File: src/rtl/ccm_ctrl_if.sv
// Core-side request/response and SRAM port bundle for the CCM controller.
// The slave modport is the controller; master is the core plus SRAM environment.
interface ccm_ctrl_if #(
  parameter int unsigned ADDR_WIDTH = 11,
  parameter int unsigned DATA_WIDTH = 32
);
  logic                  cntlr_rd;
  logic [ADDR_WIDTH-1:0] cntlr_raddr;
  logic [DATA_WIDTH-1:0] cntlr_rd_data;
  logic                  cntlr_rd_valid;
  logic                  cntlr_wr;
  logic [ADDR_WIDTH-1:0] cntlr_waddr;
  logic [DATA_WIDTH-1:0] cntlr_wr_data;

  logic                  mem_rd;
  logic [ADDR_WIDTH-1:0] mem_rd_addr;
  logic [DATA_WIDTH-1:0] mem_rd_data;
  logic                  mem_wr;
  logic [ADDR_WIDTH-1:0] mem_wr_addr;
  logic [DATA_WIDTH-1:0] mem_wr_data;

  modport slave (
    input  cntlr_rd, cntlr_raddr, cntlr_wr, cntlr_waddr, cntlr_wr_data, mem_rd_data,
    output cntlr_rd_data, cntlr_rd_valid, mem_rd, mem_rd_addr, mem_wr, mem_wr_addr, mem_wr_data
  );

  modport master (
    output cntlr_rd, cntlr_raddr, cntlr_wr, cntlr_waddr, cntlr_wr_data, mem_rd_data,
    input  cntlr_rd_data, cntlr_rd_valid, mem_rd, mem_rd_addr, mem_wr, mem_wr_addr, mem_wr_data
  );
endinterface

File: src/rtl/ccm_ctrl.sv
// CCM controller: passes requests straight to a registered-output SRAM and returns read
// data one cycle later, forwarding same-cycle write data when a read collides with it.
module ccm_ctrl #(
  parameter int unsigned ADDR_WIDTH = 11,
  parameter int unsigned DATA_WIDTH = 32
) (
  input  logic        clk,
  input  logic        rst_n,
  ccm_ctrl_if.slave   bus
);

  logic                  rd_pend_d,  rd_pend_q;
  logic                  fwd_hit_d,  fwd_hit_q;
  logic [DATA_WIDTH-1:0] fwd_data_d, fwd_data_q;
  logic [DATA_WIDTH-1:0] rd_hold_d,  rd_hold_q;
  logic [DATA_WIDTH-1:0] rd_ret;
  logic                  collide;

  // Requests are gated by reset so nothing reaches the SRAM while held in reset.
  assign bus.mem_rd      = bus.cntlr_rd & rst_n;
  assign bus.mem_rd_addr = bus.cntlr_raddr;
  assign bus.mem_wr      = bus.cntlr_wr & rst_n;
  assign bus.mem_wr_addr = bus.cntlr_waddr;
  assign bus.mem_wr_data = bus.cntlr_wr_data;

  // The SRAM returns old contents on a same-edge read/write, so remember the new word.
  assign collide = bus.cntlr_rd & bus.cntlr_wr & (bus.cntlr_raddr == bus.cntlr_waddr);

  always_comb begin
    rd_ret = fwd_hit_q ? fwd_data_q : bus.mem_rd_data;
  end

  always_comb begin
    rd_pend_d  = bus.cntlr_rd;
    fwd_hit_d  = collide;
    fwd_data_d = fwd_data_q;
    rd_hold_d  = rd_hold_q;
    if (collide) begin
      fwd_data_d = bus.cntlr_wr_data;
    end
    if (rd_pend_q) begin
      rd_hold_d = rd_ret;
    end
  end

  always_ff @(posedge clk) begin
    if (!rst_n) begin
      rd_pend_q  <= 1'b0;
      fwd_hit_q  <= 1'b0;
      fwd_data_q <= '0;
      rd_hold_q  <= '0;
    end else begin
      rd_pend_q  <= rd_pend_d;
      fwd_hit_q  <= fwd_hit_d;
      fwd_data_q <= fwd_data_d;
      rd_hold_q  <= rd_hold_d;
    end
  end

  always_comb begin
    bus.cntlr_rd_valid = rd_pend_q;
    bus.cntlr_rd_data  = rd_pend_q ? rd_ret : rd_hold_q;
  end

endmodule

File: src/flat_wrapper.sv
// flat-port wrapper written by rule: the top's interface ports become plain ports
module ccm_ctrl_flat 
#(
  parameter int unsigned ADDR_WIDTH = 11,
  parameter int unsigned DATA_WIDTH = 32
)
  (clk, rst_n, bus_cntlr_rd, bus_cntlr_raddr, bus_cntlr_wr, bus_cntlr_waddr, bus_cntlr_wr_data, bus_mem_rd_data, bus_cntlr_rd_data, bus_cntlr_rd_valid, bus_mem_rd, bus_mem_rd_addr, bus_mem_wr, bus_mem_wr_addr, bus_mem_wr_data);
  ccm_ctrl_if #(.ADDR_WIDTH(ADDR_WIDTH), .DATA_WIDTH(DATA_WIDTH)) bus_i ();
  input  logic clk;
  input  logic rst_n;
  input wire logic [$bits(bus_i.cntlr_rd)-1:0] bus_cntlr_rd;
  input wire logic [$bits(bus_i.cntlr_raddr)-1:0] bus_cntlr_raddr;
  input wire logic [$bits(bus_i.cntlr_wr)-1:0] bus_cntlr_wr;
  input wire logic [$bits(bus_i.cntlr_waddr)-1:0] bus_cntlr_waddr;
  input wire logic [$bits(bus_i.cntlr_wr_data)-1:0] bus_cntlr_wr_data;
  input wire logic [$bits(bus_i.mem_rd_data)-1:0] bus_mem_rd_data;
  output wire logic [$bits(bus_i.cntlr_rd_data)-1:0] bus_cntlr_rd_data;
  output wire logic [$bits(bus_i.cntlr_rd_valid)-1:0] bus_cntlr_rd_valid;
  output wire logic [$bits(bus_i.mem_rd)-1:0] bus_mem_rd;
  output wire logic [$bits(bus_i.mem_rd_addr)-1:0] bus_mem_rd_addr;
  output wire logic [$bits(bus_i.mem_wr)-1:0] bus_mem_wr;
  output wire logic [$bits(bus_i.mem_wr_addr)-1:0] bus_mem_wr_addr;
  output wire logic [$bits(bus_i.mem_wr_data)-1:0] bus_mem_wr_data;
  assign bus_i.cntlr_rd = bus_cntlr_rd;
  assign bus_i.cntlr_raddr = bus_cntlr_raddr;
  assign bus_i.cntlr_wr = bus_cntlr_wr;
  assign bus_i.cntlr_waddr = bus_cntlr_waddr;
  assign bus_i.cntlr_wr_data = bus_cntlr_wr_data;
  assign bus_i.mem_rd_data = bus_mem_rd_data;
  assign bus_cntlr_rd_data = bus_i.cntlr_rd_data;
  assign bus_cntlr_rd_valid = bus_i.cntlr_rd_valid;
  assign bus_mem_rd = bus_i.mem_rd;
  assign bus_mem_rd_addr = bus_i.mem_rd_addr;
  assign bus_mem_wr = bus_i.mem_wr;
  assign bus_mem_wr_addr = bus_i.mem_wr_addr;
  assign bus_mem_wr_data = bus_i.mem_wr_data;
  ccm_ctrl #(.ADDR_WIDTH(ADDR_WIDTH), .DATA_WIDTH(DATA_WIDTH)) u_core (.clk(clk), .rst_n(rst_n), .bus(bus_i));
endmodule
File: config.mk
export PLATFORM = asap7
export DESIGN_NAME = ccm_ctrl_flat
export DESIGN_NICKNAME = d
export VERILOG_FILES = /design/src/rtl/ccm_ctrl_if.sv /design/src/rtl/ccm_ctrl.sv /design/src/flat_wrapper.sv
export SDC_FILE = /design/constraint.sdc
export NUM_CORES = 1
export LEC_CHECK = 0
export ABC_AREA = 1
export BUFFER_PORTS_ARGS = -buffer_cell BUFx4_ASAP7_75t_R
export CORE_MARGIN = 2
export CORE_UTILIZATION = 50
export CORNER = TC
export DETAILED_ROUTE_END_ITERATION = 10
export PLACE_DENSITY = 0.81
export SKIP_LAST_GASP = 1
export SLEW_MARGIN = 20
export SYNTH_ARGS = -nofsm -noshare
export SYNTH_HDL_FRONTEND = slang
export SYNTH_SLANG_ARGS = --single-unit
export TNS_END_PERCENT = 20
File: constraint.sdc
# times in ps, capacitances in fF
create_clock -name clk -period 239 [get_ports clk]
set_clock_uncertainty 5 [all_clocks]
set_input_delay 11.95 -clock clk [delete_from_list [all_inputs] [get_ports clk]]
set_output_delay 11.95 -clock clk [all_outputs]
set_load 0.5 [all_outputs]
==> results of run 1 <==
## cell usage after synthesis
master     n  area share
BUFx2     71       0.082
DFFHQNx1  66        0.30
AOI21x1   64        0.12
NAND2x1   53       0.073
INVx1     41       0.028
AND2x2    37       0.051
AOI22x1   35       0.081
NAND3x1   33       0.084
OAI21x1   32       0.059
INVx2     11       0.010
NOR2x1    11       0.015
BUFx6f     7       0.016
BUFx12f    6       0.025
BUFx3      4      0.0055
AND3x1     3      0.0042
NOR2x2     3      0.0069
XOR2x1     3      0.0083
XOR2x2     3      0.0076
NOR3x1     2      0.0051
OR4x1      2      0.0032
INVx3      1      0.0012
INVx8      1      0.0023
NAND2x2    1      0.0023
OA21x2     1      0.0016
OR3x1      1      0.0014
XNOR2x2    1      0.0025
## layout make-up
type / instances / area [um^2]
Clock buffer: 13 / 2.11
Clock inverter: 3 / 0.262
Fill cell: 562 / 34.0
Inverter: 54 / 2.67
Multi-Input combinational cell: 285 / 33.2
Sequential cell: 66 / 19.3
Tap cell: 82 / 2.39
Timing Repair Buffer: 306 / 29.8
## path summary, 6_finish.rpt
kind                           endpoint  slack (ps)                       from  cells after the start
setup / recovery  bus_cntlr_rd_data[23]         -30  u_core.bus.cntlr_rd_valid                      5
hold / removal         u_core.fwd_hit_q           4         bus_cntlr_raddr[8]                      4
setup reg to reg    u_core.rd_hold_q[4]          21  u_core.bus.cntlr_rd_valid                      5
hold reg to reg   u_core.fwd_data_q[17]          59      u_core.fwd_data_q[17]                      3
## what timing repair did
action	4_1_cts	5_1_grt
gates resized for setup	26	9
hold endpoints to repair	65	0
setup endpoints to repair	33	33
gates cloned	6	0
pin swaps	2	6
hold buffers	100	0
setup buffers	4	1
## per-layer routing
metal	routed length, um	vias up
M1	-	2004
M2	562	2595
M3	773	324
M4	232	90
M5	94	0
M6	0	0
M7	0	-
## cell families after synthesis
kind of cell	Yosys count	share of synthesized area
AO/OA/AOI/OAI	132	0.260
XOR/XNOR	7	0.0185
buffers and inverters	142	0.171
flip-flops	66	0.305
AND/OR/NAND/NOR	146	0.247
## sequential cells by signal (all words and copies together) (netlist names)
register	count
u_core.rd_hold_q	32
u_core.fwd_data_q	32
u_core.fwd_hit_q	1
u_core.bus.cntlr_rd_valid	1
## critical path, cell delays in order, from the launching register on
cell and delay, ps:
DFFHQNx3 79, BUFx3 26, BUFx4f 24, AOI21x1 17, AOI22x1 14, BUFx4 29
## power by group through the flow
stage          combinational, mW  clock (mW)  sequential (mW)
5_1_grt                    0.243       0.323            0.344
3_5_place_dp               0.193           0            0.357
2_1_floorplan             0.0970           0            0.356
4_1_cts                    0.232       0.312            0.343
3_3_place_gp               0.191           0            0.356
6_report                   0.232       0.309            0.343
## metrics by stage
stage | setup WS, ps | utilization | setup TNS (ps) | power [mW]
floorplan | 33.9 | - | 0 | 0.453
global placement | 15.8 | 0.627 | 0 | 0.548
detailed placement | 11.1 | 0.627 | 0 | 0.549
CTS | -31.7 | 0.723 | -957 | 0.887
global route | -39.0 | 0.725 | -1213 | 0.910
finish | -29.9 | 0.725 | -906 | 0.885
==> results by group, run 1 <==
Status
  – Status: finished, violations left
  – Failing checks: negative setup slack

Timing
  – Least-Margin Pin Slew: 79.4 ps
  – Final Hold Fails: 0
  – Min cycle time layout: 269 ps
  – Period Utilization, post-route: 1.13
  – RSZ-0062 raised after global routing: true
  – Final Max Slew Viols: 0
  – Maximum clock rate: 3720 MHz
  – Final Setup Violations: 33
  – Hold WS: 4.28 ps
  – Worst setup margin: -29.9 ps
  – Relative slew slack: 0.752

Global route
  – Vias in the first global route: 4923
  – Global-route wire length before repair: 2.61 mm
  – Largest net degree at the start of global routing: 33
  – GRT overflow: 0
  – M2 Use GR: 0.172
  – GRT Util Overall: 0.0878
  – Busiest grt layer: M3
  – GRT M4 Usage: 0.0526
  – GR Layer Usage M3: 0.176

Worst setup path
  – Critical Path Sink Type: output pin
  – CP startpoint kind: flop
  – Max FO, Critical Path: 6
  – Critical path class: flop to output pin
  – Required @ worst endpoint: 222 ps
  – Critical path data arrival time: 252 ps

Die
  – Die Y: 15.2 um
  – Area of the core: 124 um^2
  – Row cnt: 41
  – Die area: 232 um^2
  – IO Count: 179
  – Initial Utilization: 0.511
  – Die X: 15.2 um

Yosys
  – Distinct cell type count after synthesis: 26
  – Syn avg cell area: 0.128 um^2
  – Post-synthesis sequential area ratio: 0.305
  – Syn_nets: 583
  – Synthesized instance count: 493
  – FF+latch count, synth: 66
  – Syn. warnings: 1
  – Mapped Area: 63.2 um^2

Power
  – Clk network pwr share: 0.350
  – Combinational share of power: 0.262
  – Peak supply drop: 7.52 mV
  – Switch share: 0.252
  – Switch Pwr: 0.223 mW
  – Cell internal pwr: 0.662 mW
  – PD cells: 9860 nW/um^2
  – Leak: 83.4 nW
  – Flop pwr share: 0.388

Routing
  – WL final: 1.66 mm
  – Vias per cell: 6.20
  – ANT nets after route: 0
  – Via count: 5013
  – WL/cell: 2.06 um
  – First-pass iteration count of the detailed router: 2
  – Initial drt markers: 81
  – # DRC: 0

Job
  – Max-cap violations: 0

Placement
  – IO buf count: 178
  – Placed insts: 682
  – HPWL Detailed: 1.22 mm
  – Routability cong.: 0.542
  – Area post-placement: 77.6 um^2

Final layout
  – Final net count: 812
  – Post-Layout Cell Count: 809
  – Post-route cell area: 89.7 um^2
  – Commonest non-fill, non-tap cell in the layout: BUFx4
  – Layout area overhead: 42.0%
  – Layout cell share with drive strength beyond 1: 0.528
  – Most frequent cells in the layout: 179 x BUFx4, 100 x BUFx2, 64 x AOI21x1, 64 x DFFHQNx1, 53 x NAND2x1
  – ANT cells: 0

Clock network
  – Clock Sinks: 66
  – Clock tree buffer depth: 2
  – Clock slew at reported path FFs: 23 ps
  – H-tree levels: 3
  – Worst-skew pair later-pin latency: 62 ps
  – Cts bufs inserted: 9
  – Clock Tree Root: BUFx4
  – TritonCTS clock tree: built

Hold path
  – Hold Path Class: primary input to flop
(Power assumes the default switching activity.)
==> run 2, diff against run 1 <==
--- a/config.mk
+++ b/config.mk
@@ -12,4 +12,5 @@
 export CORNER = TC
 export DETAILED_ROUTE_END_ITERATION = 10
+export MAX_ROUTING_LAYER = M5
 export PLACE_DENSITY = 0.81
 export SKIP_LAST_GASP = 1
==> constraint.sdc (replaced) <==
# times in ps, capacitances in fF
create_clock -name clk -period 239 [get_ports clk]
set_clock_uncertainty 5 [all_clocks]
set_input_delay 35.85 -clock clk [delete_from_list [all_inputs] [get_ports clk]]
set_output_delay 35.85 -clock clk [all_outputs]
set_load 0.5 [all_outputs]
==> run 2 against run 1 <==
The run still ends with negative setup slack unresolved. Sequential cell count stayed put. Non-clock buffer count fell by 80. Setup slack worse by 25 ps. Power is 13% lower. Hold slack got worse by 0.91 ps. Clock-buffer cell count is 1 higher. Combinational power decreased by 11%. Global-route usage up 1.3 points. Critical path depth unchanged. Register-to-register slack gained 18 ps. Clock power decreased by 28%. Critical path type unchanged.
==> results by group, run 2 (synthesized netlist as in run 1, its figures left out) <==
Routing
  – ANT nets after route: 0 (unchanged)
  – WL final: 1.50 mm (was 1.66 mm)
  – Wire length on M4: 218 um (was 232 um)
  – WL/cell: 2.06 um (about the same)
  – Vias per cell: 6.31 (was 6.20)
  – M3 WL post-DR: 621 um (was 773 um)
  – M2 Routed Length: 550 um (was 562 um)
  – Via count: 4595 (was 5013)
  – # DRC: 0 (unchanged)
  – Initial drt markers: 69 (was 81)
  – First-pass iteration count of the detailed router: 4 (was 2)
  – Top Layer Used: M5 (unchanged)

Final layout
  – Final net count: 732 (was 812)
  – Area of the multi-input gates: 33.2 um^2 (unchanged)
  – Commonest non-fill, non-tap cell in the layout: BUFx4 (unchanged)
  – Layout cell share with drive strength beyond 1: 0.469 (was 0.528)
  – Most frequent cells in the layout: 187 x BUFx4, 64 x AOI21x1, 64 x DFFHQNx1, 53 x NAND2x1, 40 x INVx1 (was 179 x BUFx4, 100 x BUFx2, 64 x AOI21x1, 64 x DFFHQNx1, 53 x NAND2x1)
  – FILL cells: 606 (was 562)
  – Top flop regs: u_core.fwd_data_q x32, u_core.rd_hold_q x32 (unchanged)
  – Layout area overhead: 31.2% (was 42.0%)
  – ANT cells: 0 (unchanged)
  – Area occupied by registers: 19.3 um^2 (unchanged)

Global route
  – Vias in the first global route: 4420 (was 4923)
  – Global-route wire length before repair: 2.29 mm (was 2.61 mm)
  – GRT overflow: 0 (unchanged)
  – Largest net degree at the start of global routing: 34 (was 33)
  – GRT Util Overall: 0.101 (was 0.0878)

Timing
  – RSZ-0062 raised after global routing: true (unchanged)
  – Final Max Slew Viols: 0 (unchanged)
  – Relative slew slack: 0.737 (was 0.752)
  – Least-Margin Pin Slew: 84.2 ps (was 79.4 ps)
  – Hold WS: 3.37 ps (was 4.28 ps)
  – Min cycle time layout: 294 ps (was 269 ps)
  – Worst setup margin: -54.8 ps (was -29.9 ps)
  – Period Utilization, post-route: 1.23 (was 1.13)
  – Final Setup Violations: 33 (unchanged)
  – Final Hold Fails: 0 (unchanged)
  – Maximum clock rate: 3400 MHz (was 3720 MHz)

Worst setup path
  – CP startpoint kind: flop (unchanged)
  – Critical path data arrival time: 253 ps (was 252 ps)
  – Critical path class: flop to output pin (unchanged)
  – Required @ worst endpoint: 198 ps (was 222 ps)
  – Max FO, Critical Path: 9 (was 6)
  – Critical Path Sink Type: output pin (unchanged)

Status
  – Status: finished, violations left (unchanged)
  – Failing checks: negative setup slack (unchanged)

Power
  – PD cells: 9330 nW/um^2 (was 9860 nW/um^2)
  – Leak: 76.4 nW (was 83.4 nW)
  – Total Power: 0.774 mW (was 0.885 mW)
  – Peak supply drop: 7.51 mV (was 7.52 mV)

Placement
  – HPWL Detailed: 1.23 mm (was 1.22 mm)
  – IO buf count: 178 (unchanged)
  – Routability cong.: 0.597 (was 0.542)

Clock network
  – H-tree levels: 3 (unchanged)
  – Clock Sinks: 66 (unchanged)
  – Cts bufs inserted: 9 (unchanged)
  – TritonCTS clock tree: built (unchanged)
  – Worst-skew pair later-pin latency: 61 ps (was 62 ps)
  – Clock tree buffer depth: 2 (unchanged)
  – Clock Tree Root: BUFx4 (unchanged)
  – Clock slew at reported path FFs: 21 ps (was 23 ps)

Job
  – Max-cap violations: 0 (unchanged)

Die
  – Initial Utilization: 0.511 (unchanged)
  – IO Count: 179 (unchanged)
  – Die Y: 15.2 um (unchanged)
  – Row cnt: 41 (unchanged)
  – Die X: 15.2 um (unchanged)
  – Die area: 232 um^2 (unchanged)
  – Area of the core: 124 um^2 (unchanged)

Hold path
  – Hold Path Class: primary input to flop (unchanged)
-- run 2: cell count changes in the layout (fill, tap and decap cells not counted) --
cell     before  now
BUFx2       100   14
BUFx4       179  187
BUFx4f       11    5
BUFx3        10   15
BUFx6f        9   14
BUFx24        2    0
BUFx10        2    1
BUFx12f       5    4
BUFx16f       1    0
INVx3         3    2
INVx6         1    0
-- run 2: worst paths after layout --
path / start / to / slack (ps) / cells past startpoint
min reg2reg: u_core.fwd_data_q[3] / u_core.fwd_data_q[3] / 60 / 3
max: u_core.bus.cntlr_rd_valid / bus_cntlr_rd_data[16] / -55 / 5
max reg2reg: u_core.bus.cntlr_rd_valid / u_core.rd_hold_q[7] / 40 / 4
min: bus_cntlr_wr_data[2] / u_core.fwd_data_q[2] / 3 / 3
-- run 2: layout make-up --
cell class                 count  area share
multi-input combinational    285       0.400
timing repair buffer         226       0.287
sequential                    66       0.233
inverter                      54      0.0322
tap                           82      0.0289
clock buffer                  14      0.0186
clock inverter                 1    0.000880
-- run 2: through the flow --
stage	TNS [ps]	cells	util	setup slack [ps]	cell area [um^2]
detailed placement	-0.176	695	0.639	-0.176	79.1
floorplan	0	493	-	32.7	63.2
finish	-1658	728	0.670	-54.8	82.9
CTS	-1649	715	0.661	-54.9	81.7
global route	-1962	728	0.670	-63.1	82.9
global placement	0	695	0.639	2.07	79.1
-- run 2: what timing repair did --
| action | in CTS | in global routing |
|---|---|---|
| hold buffers | 1 | 12 |
| cloned | 2 | 1 |
| endpoints found under the hold margin | 1 | 12 |
| resized for setup | 10 | 3 |
| setup buffers | 2 | 0 |
| endpoints found under the setup margin | 33 | 33 |
| pin swaps | 0 | 0 |
-- run 2: where the power goes --
part	switching, mW	internal [mW]	leakage (nW)
logic	0.0818	0.124	59.6
registers	0.00520	0.338	14.8
clock network	0.111	0.113	1.94
total	0.198	0.576	76.4
-- run 2: layer usage --
metal	GRT usage	up-vias
M6	-	0
M1	-	1842
M7	-	-
M2	0.161	2388
M4	0.0518	94
M5	0.0357	0
M3	0.136	271
-- run 2: worst max-delay path, cell delays in order (launching register included) --
cell and delay, ps:
DFFHQNx3 73, BUFx6f 28, BUFx6f 27, AOI21x1 16, AOI22x1 13, BUFx4 29
==> run 3, diff against run 2 <==
Settings changed: CORE_UTILIZATION 50 to 52, PLACE_DENSITY 0.81 to 0.84, RECOVER_POWER from default to 25.
==> run 3 against run 2 <==
The flow still finishes with violations (negative setup slack). Largest power group unchanged. Sequential power is essentially flat. Via count rose by 1.4%. Core utilization up 4.0 points. Critical path depth is the same. Sequential share of layout area shrank 0.32 points. Critical path type unchanged. Setup slack got worse by 1.5 ps. Maximum frequency shrank 0.52%. Register-to-register slack got worse by 22 ps.
==> results by group, run 3 (synthesized netlist as in run 1, its figures left out) <==
Status
  – Status: finished, violations left (unchanged)
  – Failing checks: negative setup slack (unchanged)

Clock network
  – H-tree levels: 3 (unchanged)
  – Clock slew at reported path FFs: 23 ps (was 21 ps)
  – TritonCTS clock tree: built (unchanged)
  – Clock tree buffer depth: 2 (unchanged)
  – Cts bufs inserted: 9 (unchanged)
  – Clock Sinks: 66 (unchanged)
  – Worst-skew pair later-pin latency: 62 ps (was 61 ps)
  – Clock Tree Root: BUFx4 (unchanged)

Routing
  – Via count: 4659 (was 4595)
  – Vias per cell: 6.41 (was 6.31)
  – WL/cell: 2.19 um (was 2.06 um)
  – Initial drt markers: 57 (was 69)
  – ANT nets after route: 0 (unchanged)
  – First-pass iteration count of the detailed router: 3 (was 4)
  – # DRC: 0 (unchanged)
  – WL final: 1.59 mm (was 1.50 mm)

Timing
  – Hold WS: 2.50 ps (was 3.37 ps)
  – Least-Margin Pin Slew: 84.7 ps (was 84.2 ps)
  – Period Utilization, post-route: 1.24 (was 1.23)
  – Final Setup Violations: 33 (unchanged)
  – RSZ-0062 raised after global routing: true (unchanged)
  – Maximum clock rate: 3390 MHz (was 3400 MHz)
  – Relative slew slack: 0.735 (was 0.737)
  – Final Hold Fails: 0 (unchanged)
  – Final Max Slew Viols: 0 (unchanged)
  – Min cycle time layout: 295 ps (was 294 ps)
  – Fin Setup TNS: -1747 ps (was -1658 ps)
  – Worst setup margin: -56.3 ps (was -54.8 ps)

Global route
  – Vias in the first global route: 4521 (was 4420)
  – GRT overflow: 0 (unchanged)
  – Largest net degree at the start of global routing: 34 (unchanged)
  – Global-route wire length before repair: 2.37 mm (was 2.29 mm)
  – GRT Util Overall: 0.106 (was 0.101)

Job
  – Max-cap violations: 0 (unchanged)

Die
  – Die Y: 15.0 um (was 15.2 um)
  – Area of the core: 118 um^2 (was 124 um^2)
  – Row cnt: 40 (was 41)
  – Initial Utilization: 0.534 (was 0.511)
  – Die X: 15.0 um (was 15.2 um)
  – Die area: 226 um^2 (was 232 um^2)
  – IO Count: 179 (unchanged)

Placement
  – HPWL Detailed: 1.24 mm (was 1.23 mm)
  – Placed insts: 691 (was 695)
  – Pre-CTS setup slack: -2.73 ps (was -0.176 ps)
  – Routability cong.: 0.589 (was 0.597)
  – IO buf count: 178 (unchanged)
  – Area post-placement: 78.9 um^2 (was 79.1 um^2)

Worst setup path
  – CP cell instances: BUFx6f -> BUFx12f -> AOI21x1 -> AOI22x1 -> BUFx4 (was BUFx6f -> BUFx6f -> AOI21x1 -> AOI22x1 -> BUFx4)
  – Critical-path top delay cell: DFFHQNx3 (unchanged)
  – Critical path's top delay family: flip-flops (was buffers and inverters)
  – Critical path data arrival time: 255 ps (was 253 ps)
  – Critical path class: flop to output pin (unchanged)
  – CP startpoint kind: flop (unchanged)
  – Critical Path Sink Type: output pin (unchanged)
  – Max FO, Critical Path: 5 (was 9)
  – Required @ worst endpoint: 198 ps (about the same)
  – CP max stage delay: 85 ps (was 73 ps)
  – CP bufs+invs: 3 (unchanged)

Final layout
  – Post-Layout Cell Count: 727 (was 728)
  – Post-route cell area: 84.0 um^2 (was 82.9 um^2)
  – Commonest non-fill, non-tap cell in the layout: BUFx4 (unchanged)
  – FILL cells: 599 (was 606)
  – Layout area overhead: 33.0% (was 31.2%)
  – Layout cell share with drive strength beyond 1: 0.470 (was 0.469)
  – Most frequent cells in the layout: 162 x BUFx4, 64 x AOI21x1, 64 x DFFHQNx1, 53 x NAND2x1, 40 x INVx1 (was 187 x BUFx4, 64 x AOI21x1, 64 x DFFHQNx1, 53 x NAND2x1, 40 x INVx1)
  – Top flop regs: u_core.fwd_data_q x32, u_core.rd_hold_q x32 (unchanged)
  – Post-layout util: 0.710 (was 0.670)
  – ANT cells: 0 (unchanged)
  – Final net count: 733 (was 732)

Hold path
  – Hold Path Class: primary input to flop (unchanged)

Power
  – Total Power: 0.765 mW (was 0.774 mW)
  – Leak: 80.0 nW (was 76.4 nW)
  – PD cells: 9100 nW/um^2 (was 9330 nW/um^2)
  – Peak supply drop: 4.93 mV (was 7.51 mV)
## run 3: cell types whose count changed in the layout (fill, tap and decap cells not counted), sizes merged
cell  before  now
INV       55   56
## run 3: final timing paths
| path | startpoint | to | slack, ps | cells after the start |
|---|---|---|---|---|
| max reg2reg | u_core.bus.cntlr_rd_valid | u_core.rd_hold_q[9] | 18 | 5 |
| min | bus_cntlr_wr_data[14] | u_core.fwd_data_q[14] | 3 | 3 |
| min reg2reg | u_core.fwd_data_q[16] | u_core.fwd_data_q[16] | 60 | 3 |
| max | u_core.bus.cntlr_rd_valid | bus_cntlr_rd_data[8] | -56 | 5 |
## run 3: per-layer routing
| metal | global-route usage | vias to the layer above | wire length [um] |
|---|---|---|---|
| M3 | 0.155 | 302 | 733 |
| M1 | - | 1845 | - |
| M6 | - | 0 | 0 |
| M5 | 0.0391 | 0 | 109 |
| M7 | - | - | 0 |
| M2 | 0.154 | 2419 | 523 |
| M4 | 0.0546 | 93 | 227 |
## run 3: repair_timing
| item | in CTS | in global routing |
|---|---|---|
| setup buffers | 1 | 9 |
| resized for setup | 16 | 39 |
| gates cloned | 4 | 4 |
| pin swaps | 0 | 13 |
| setup endpoints to repair | 33 | 33 |
| hold buffers | 1 | 3 |
| hold endpoints to repair | 1 | 3 |
## run 3: where the power goes
part	leakage [nW]	internal [mW]	switching [mW]
sequential	14.8	0.338	0.00565
clock	1.64	0.0943	0.114
combinational	63.6	0.127	0.0851
## run 3: area by class of cell
type,count,area (um^2),area share
well taps,80,2.33,0.0278
multi-input cells,285,33.2,0.395
repair buffers,227,25.1,0.299
clock buffers,13,1.30,0.0154
clock inverters,2,0.146,0.00174
flip-flops and latches,66,19.3,0.230
inverters,54,2.70,0.0321
## run 3: tightest hold or removal path, stage by stage
cell and delay [ps]:
BUFx4 23, NAND3x1 15, AOI21x1 10
